===== src/rtl/regfile_wb_arbiter.sv =====
// regfile_wb_arbiter: MEM-priority register-file writeback arbiter with ALU aging guard; WB_ARB_STATS_EN adds grant/conflict counters
module regfile_wb_arbiter #(
    parameter int MAX_WAIT = 4,
    parameter int DATA_W   = 32,
    parameter int ID_W     = 5
) (
    input  logic              clk,
    input  logic              rst,
    input  logic              alu_valid,
    output logic              alu_ready,
    input  logic [ID_W-1:0]   alu_id,
    input  logic [DATA_W-1:0] alu_data,
    input  logic              mem_valid,
    output logic              mem_ready,
    input  logic [ID_W-1:0]   mem_id,
    input  logic [DATA_W-1:0] mem_data,
    output logic              write_en,
    output logic [ID_W-1:0]   write_id,
    output logic [DATA_W-1:0] write_data,
`ifdef WB_ARB_STATS_EN
    output logic              wb_conflict,
    output logic [31:0]       stat_alu_grants,
    output logic [31:0]       stat_mem_grants,
    output logic [31:0]       stat_conflicts
`else
    output logic              wb_conflict
`endif
);
    localparam logic [3:0] MAX_W = 4'(MAX_WAIT);
    logic [3:0]        alu_wait_q, alu_wait_d;
    logic              force_alu, xfer;
    logic [ID_W-1:0]   sel_id;
    logic [DATA_W-1:0] sel_data;
    logic              write_en_q;
    logic [ID_W-1:0]   write_id_q;
    logic [DATA_W-1:0] write_data_q;
    always_comb begin
        force_alu   = alu_valid && (alu_wait_q == MAX_W);
        alu_ready   = !rst && alu_valid && (force_alu || !mem_valid);
        mem_ready   = !rst && mem_valid && !force_alu;
        wb_conflict = !rst && alu_valid && mem_valid;
        xfer        = alu_ready || mem_ready;
        sel_id      = alu_ready ? alu_id : mem_id;
        sel_data    = alu_ready ? alu_data : mem_data;
        alu_wait_d  = (!alu_valid || alu_ready) ? 4'd0 :
                      (alu_wait_q == MAX_W) ? MAX_W : alu_wait_q + 4'd1;
    end
    // id/data load even for x0 transfers; only the enable is suppressed
    always_ff @(posedge clk) begin
        if (rst) begin
            alu_wait_q   <= '0;
            write_en_q   <= 1'b0;
            write_id_q   <= '0;
            write_data_q <= '0;
        end else begin
            alu_wait_q <= alu_wait_d;
            write_en_q <= xfer && (sel_id != '0);
            if (xfer) begin
                write_id_q   <= sel_id;
                write_data_q <= sel_data;
            end
        end
    end
    assign write_en   = write_en_q;
    assign write_id   = write_id_q;
    assign write_data = write_data_q;
`ifdef WB_ARB_STATS_EN
    logic [31:0] stat_alu_q, stat_mem_q, stat_cf_q;
    always_ff @(posedge clk) begin
        if (rst) begin
            stat_alu_q <= '0;
            stat_mem_q <= '0;
            stat_cf_q  <= '0;
        end else begin
            stat_alu_q <= stat_alu_q + 32'(alu_ready);
            stat_mem_q <= stat_mem_q + 32'(mem_ready);
            stat_cf_q  <= stat_cf_q + 32'(wb_conflict);
        end
    end
    assign stat_alu_grants = stat_alu_q;
    assign stat_mem_grants = stat_mem_q;
    assign stat_conflicts  = stat_cf_q;
`endif
endmodule

===== config.mk =====
export PLATFORM = ihp-sg13g2
export DESIGN_NAME = regfile_wb_arbiter
export DESIGN_NICKNAME = d
export VERILOG_FILES = /design/src/rtl/regfile_wb_arbiter.sv
export SDC_FILE = /design/constraint.sdc
export NUM_CORES = 1
export LEC_CHECK = 0
export ABC_AREA = 1
export BUFFER_PORTS_ARGS = -buffer_cell sg13g2_buf_2
export CORE_AREA = 24 24 116 119
export CTS_BUF_LIST = sg13g2_buf_8
export CTS_CLUSTER_SIZE = 5
export DETAILED_ROUTE_END_ITERATION = 7
export DIE_AREA = 0 0 140 143
export PLACE_DENSITY_LB_ADDON = 0.1
export SYNTH_ARGS = -nofsm -noshare
export SYNTH_HDL_FRONTEND = slang
export SYNTH_SLANG_ARGS = --single-unit
export TNS_END_PERCENT = 30

===== constraint.sdc =====
create_clock -name clk -period 1.61 [get_ports clk]
set_clock_uncertainty 0.15 [all_clocks]
set_input_delay 0.0805 -clock clk [delete_from_list [all_inputs] [get_ports clk]]
set_output_delay 0.0805 -clock clk [all_outputs]
set_load 0.01 [all_outputs]

==> summary.md, run 1 <==
| Metric | Value |
|---|---|
| Worst-Margin Slew | ~0.27 ns |
| Buf/Inv on CP | 3 |
| DRC viols | 0 |
| Layout area overhead | 58.0% |
| Synthesized area per cell | roughly 16 µm² |
| Critical Path Fanout Max | 8 |
| Complex-gate fraction of the synthesized area | 17.4% |
| Share of layout cells above drive strength 1 | approximately a third |
| Max Slew Vio Count | 0 |
| Crit-path slowest cell | dfrbpq_1 |
| Post-DR vias/cell | approximately 5.2 |
| Final Cycle Share | between 90% and 100% |
| Top delay family on crit path | simple AND/OR/NAND/NOR gates |
| Largest cells by area after synthesis | dfrbpq_1, o21ai_1, nor2_2, nand3_1, buf_16 |
| Hold Vio Cnt, Final | 0 |
| CTS tree | done |
| Critical-path cell list | nor2_2, nand3_1, nand2_1, nand2_2, buf_2, buf_1, buf_2, nor2_2, o21ai_1 |
| RSZ-0062 raised after global routing | no |
| Max-Cap Viols | 0 |
| Pwr/cell area | around 410 mW/mm² |
| Power, Total | around 2.7 mW |
| Post_cts resized | 0 |
| Highest Signal Layer | Metal5 |
| DR pass1 iterations | 5 |
| Post-synth top area share | 50.6% |
| WL Metal2 | around 7300 µm |
| Num CTS Buffers | 9 |
| Worst skew pair latency | 0.17 ns |
| Mapped Area | 0.00407 mm² |
| Slowest stage delay, CP | approximately 0.20 ns |
| CP Launch Type | flop |
| Grt ovf | 0 |
| Required @ worst endpoint | 1.50 ns |
| I/O pins | ~120 |
| H-tree depth | 3 |
| Final net count | 562 |
| CTS sink count | 42 |
| Seq/Total Area, Yosys | about half |
| Crit path capture type | flop |
| Setup tns final | 0 ns |
| Clk buf depth | 2 |
| Antenna Cells | 0 |
| DR iter-0 viols | approximately 200 |
| Area of the die | 0.0200 mm² |
| Post-synthesis instance total | 250 |
| Static Leakage | about 170 nW |
| Status | finished, final reports clean |
| Synthesis Warnings | 1 |
| Initial antenna violation count | 0 |
| Total wire length | 12500 µm |
| Max Fclk | just under 0.7 GHz |
| Metal4 wire len | approximately 340 µm |
| Area leader, netlist | dfrbpq_1 |
| Die Span X | about 140 µm |
| First-pass GRT wire length | 18600 µm |
| Peak supply drop | roughly 2700 µV |
| Area of the core | approximately 0.0083 mm² |
| Max-fanout violation count | 0 |
| Starting Density | just under 50% |
| I/O Buffers | about 120 |
| DR WL Metal3 | roughly 5000 µm |
| Die height | approximately 140 µm |
| Largest net degree at the start of global routing | 9 |
| Clk pin slew, worst setup/hold paths | ~0.03 ns |
| Mux contribution to synthesized area | 0% |
| Dominant combinational cell family by area after synthesis | simple AND/OR/NAND/NOR gates |
| Via count | approximately 2.5k |
| Post-DP HPWL | 9420 µm |
| Tap cells | 0 |
| Simple-Gate Fraction of Synth Area | a little under a quarter |
| Clock Tree Root | buf_8 |
| Xor and xnor area share after synthesis | less than 1% |
| Tot GR Track Use | under 10% |
| GP Congestion | approximately 0.57 |
| Hold crit path type | in -> reg |
| CP Class | reg -> reg |
| Routed length per instance | about 26 µm |
| Final setup viols | 0 |
| Synth Register Bits | 42 |
| Vias in the first global route | about 2.6k |
| Rows | 24 |
| Routed Antenna Nets | 0 |
| Yosys cell types | 22 |
| Arr. time, crit path | around 1.4 ns |
| Max transition margin | about nine tenths |
| Min Tclk post-route | between 1 and 1.5 ns |
-- cell usage after synthesis (all sizes together) --
cell	instances
o21ai	69
nand2	13
nand2b	5
nand3	35
nand3b	1
dfrbpq	42
a21oi	9
buf	19
xnor2	1
nor2b	2
tiehi	1
nor2	38
inv	12
nor3	3
-- metrics by stage --
step | utilization (%) | setup slack (ns) | std cells | hold slack, ns | cell area, µm²
floorplan | - | 0.505 | 291 | 0.0486 | 4370
global placement | 64.9 | 0.268 | 422 | 0.117 | 5400
detailed placement | 64.9 | 0.173 | 422 | 0.131 | 5400
CTS | 76.9 | 0.0750 | 483 | 0.00233 | 6390
global route | 77.3 | 0.0498 | 488 | 0.00923 | 6430
finish | 77.3 | 0.142 | 488 | 0.00548 | 6430
-- worst min-delay path, stage by stage --
cell and delay [ns]:
buf_2 0.06, o21ai_1 0.10, o21ai_1 0.05
-- cells by family after synthesis --
kind of cell           Yosys count
other                            1
flip-flops                      42
buffers and inverters           31
XOR/XNOR                         1
AO/OA/AOI/OAI                   78
AND/OR/NAND/NOR                 97
-- worst paths after layout --
path                 startpoint             end  slack, ns  cells after the start
hold / removal     mem_data[29]  write_data[29]      0.005                      3
setup / recovery  alu_wait_q[0]  write_data[11]       0.14                      9
setup reg to reg  alu_wait_q[0]  write_data[11]       0.14                      9
hold reg to reg   alu_wait_q[0]   alu_wait_q[0]       0.14                      1
-- per-layer routing --
layer   track usage [%]  vias up
Metal2             24.4     1132
Metal4           0.0712        2
Metal1                -     1314
Metal5                0        -
Metal3             11.9       73
-- cell type report --
type                       instances  area (µm²)
tie                               42         305
sequential                        42        2060
fill                             376        1890
inverter                          12        67.1
clock buffer                       9         212
multi-input combinational        176        1650
timing repair buffer             201        2110
clock inverter                     6        32.7
-- state kept, by name (all words and copies together) (netlist names) --
signal,count
write_en,1
alu_wait_q,4
write_id,5
write_data,32
-- what timing repair did --
item | CTS | global route
setup endpoints to repair | 0 | 1
hold buffers | 46 | 0
endpoints found under the hold margin | 30 | 0
setup buffers | 0 | 5
-- report_power, final --
group          total (mW)  internal, mW  switching, mW
Clock               0.711         0.422          0.289
Sequential           1.54          1.51         0.0294
Combinational       0.403         0.207          0.196
Total                2.65          2.14          0.514
-- placed cells by master (no fill, tap or decap), drive strengths merged --
master	count
xnor2	1
buf	164
nand3b	1
nor3	3
nor2	38
tiehi	42
a21oi	9
nor2b	2
dlygate4sd3	46
o21ai	69
dfrbpq	42
nand3	35
nand2b	5
inv	18
nand2	13
(Power assumes the default switching activity.)
==> run 2, diff against run 1 <==
--- a/config.mk
+++ b/config.mk
@@ -7,11 +7,11 @@
 export LEC_CHECK = 0
 export ABC_AREA = 1
 export BUFFER_PORTS_ARGS = -buffer_cell sg13g2_buf_2
-export CORE_AREA = 24 24 116 119
+export CORE_AREA = 24 24 122 125
 export CTS_BUF_LIST = sg13g2_buf_8
 export CTS_CLUSTER_SIZE = 5
 export DETAILED_ROUTE_END_ITERATION = 7
-export DIE_AREA = 0 0 140 143
+export DIE_AREA = 0 0 146 149
 export PLACE_DENSITY_LB_ADDON = 0.1
 export SYNTH_ARGS = -nofsm -noshare
 export SYNTH_HDL_FRONTEND = slang
==> constraint.sdc (replaced) <==
create_clock -name clk -period 1.33 [get_ports clk]
set_clock_uncertainty 0.15 [all_clocks]
set_input_delay 0.0665 -clock clk [delete_from_list [all_inputs] [get_ports clk]]
set_output_delay 0.0665 -clock clk [all_outputs]
set_load 0.01 [all_outputs]
==> run 2 against run 1 <==
The run now ends with hold timing unresolved. Register-to-register slack worse by 0.07 ns. Die area up 8.7%. Sequential share of layout area down 1.3 points. Critical path depth down 1. Power up 22%. Count of clock-buffer cells in the layout unchanged. Non-clock buffer count up 11. Maximum frequency up 17%. Combinational power up 28%. Sequential power up 21%. Cell count up 2.3%. Via count down 1.3%. Critical path type unchanged. Largest cell class unchanged. Largest power group unchanged. Highest routed layer is now Metal4.
==> summary.md, run 2 (synthesized netlist as in run 1, its figures left out) <==
| Metric | Value |
|---|---|
| Status | finished with violations |
| Hold crit path type | in -> reg |
| Final Cycle Share | 94.7% |
| Hold Vio Cnt, Final | 1 |
| Worst hold margin | -0.00114 ns |
| Dpl ws | roughly 0.036 ns |
| Top delay family on crit path | buffers and inverters |
| Post-DP HPWL | a little under 9000 µm |
| I/O Buffers | 118 |
| CP most frequent cell | buf_4 |
| Worst-Margin Slew | just over 0.2 ns |
| Die height | 149 µm |
| Post-DR vias/cell | between 4 and 5 |
| CTS tree | done |
| Num CTS Buffers | 9 |
| Static Leakage | approximately 240 nW |
| CTS sink count | 42 |
| Largest net degree at the start of global routing | 9 |
| Peak supply drop | approximately 3800 µV |
| PnR worst setup slack | around 0.07 ns |
| DR iter-0 viols | 144 |
| Max-fanout violation count | 0 |
| Arr. time, crit path | approximately 1.2 ns |
| Vias in the first global route | ~2.6k |
| Area of the die | around 0.022 mm² |
| Worst r2r path cells | 8 |
| Starting Density | 42.3% |
| Final net count | between 500 and 600 |
| Clock Tree Root | buf_8 |
| H-tree depth | 3 |
| FILL cells | 470 |
| Clk buf depth | 2 |
| Most frequent cells in the layout | buf_2, o21ai_1, dlygate4sd3_1 |
| Routed length per instance | around 25 µm |
| Max reg flops | 32 |
| Worst Hold Depth | 3 |
| Rows | 26 |
| Via count | between 2k and 2.5k |
| Worst skew pair latency | roughly 0.17 ns |
| Commonest non-fill, non-tap cell in the layout | buf_2 |
| Required @ worst endpoint | ~1.2 ns |
| Initial antenna violation count | 0 |
| Max Fclk | between 0.7 and 0.8 GHz |
| Final setup viols | 0 |
| DR pass1 iterations | 4 |
| Hold Path End | write_data[10] |
| Total wire length | 12300 µm |
| Tap cells | 0 |
| Critical Path Fanout Max | 8 |
| Clk pin slew, worst setup/hold paths | around 0.030 ns |
| RR Startpoint | alu_wait_q[0] |
| Routed Antenna Nets | 0 |
| I/O pins | around 120 |
| CP Class | reg -> reg |
| Layout area overhead | 64.7% |
| First-pass GRT wire length | ~18000 µm |
| Buf/Inv on CP | 3 |
| Tot GR Track Use | 7.57% |
| Grt ovf | 0 |
| Max Slew Vio Count | 0 |
| DRC viols | 0 |
| Critical-path cell list | nor2_2, nand3_1, nand2_1, buf_4, buf_4, buf_4, o21ai_1, o21ai_1 |
| Share of layout cells above drive strength 1 | approximately 36% |
| Antenna Cells | 0 |
| Worst hold start | alu_data[10] |
| Worst r2r dst | write_data[27] |
| Crit-path slowest cell | dfrbpq_1 |
| CP Launch Type | flop |
| Slowest stage delay, CP | around 0.19 ns |
| Pwr/cell area | about 480 mW/mm² |
| Area of the core | 0.00962 mm² |
| Max-Cap Viols | 0 |
| Violated checks | hold timing |
| Max transition margin | 91.9% |
| Core Util, Final | 69.6% |
| Min Tclk post-route | ~1.3 ns |
| Setup tns final | 0 ns |
| R2R Setup Slk | around 0.071 ns |
| GP Congestion | roughly 0.55 |
| Die Span X | approximately 150 µm |
| Crit path capture type | flop |
| Area of the multi-input gates | roughly 0.0016 mm² |
| Register area | between 0.002 and 0.0025 mm² |
[run 2: changes by cell type in the layout (fill, tap and decap cells not counted)]
cell,previous run,this run
buf_2,123,122
buf_8,9,10
dlygate4sd3_1,46,60
buf_1,31,21
buf_4,1,8
[run 2: layout make-up]
cell class              instances  area share, %
clock buffers                   9           3.17
clock inverters                 6          0.487
inverters                      12           1.00
multi-input cells             176           24.6
flip-flops and latches         42           30.7
tie cells                      42           4.55
repair buffers                212           35.5
[run 2: per-stage QoR]
stage	cell area, µm²	instances	total power, mW
floorplan	4370	291	2.06
finish	6700	499	3.23
global placement	5450	423	2.27
detailed placement	5450	423	2.28
global route	6700	499	3.37
CTS	6670	498	3.25
[run 2: routing by layer]
layer	up-vias	track usage (%)	routed length, µm
Metal5	-	0	0
Metal4	0	0	361
Metal3	57	10.8	4920
Metal2	1094	20.8	7000
Metal1	1337	-	-
[run 2: how the worst max path moves through the flow]
stage                        from        endpoint  cells past startpoint
floorplan           alu_wait_q[0]        write_en                     11
global placement    alu_wait_q[0]  write_data[29]                      8
detailed placement  alu_wait_q[0]  write_data[25]                      8
CTS                 alu_wait_q[0]  write_data[25]                      8
global route        alu_wait_q[2]  write_data[25]                      9
finish              alu_wait_q[0]  write_data[27]                      8
[run 2: timing repair]
action	CTS	global route
resized for setup	0	4
setup buffers	0	1
setup endpoints to repair	0	17
hold endpoints to repair	30	0
hold buffers	60	0
[run 2: where the power goes]
part           switching, mW  internal (mW)
Combinational          0.233          0.281
Sequential            0.0349           1.83
Clock                  0.345          0.511
Total                  0.612           2.62
[run 2: worst register-to-register path, stage by stage (launching register included)]
cell	delay [ns]
dfrbpq_1	0.19
nor2_2	0.09
nand3_1	0.09
nand2_1	0.07
buf_4	0.12
buf_4	0.12
buf_4	0.13
o21ai_1	0.06
o21ai_1	0.10
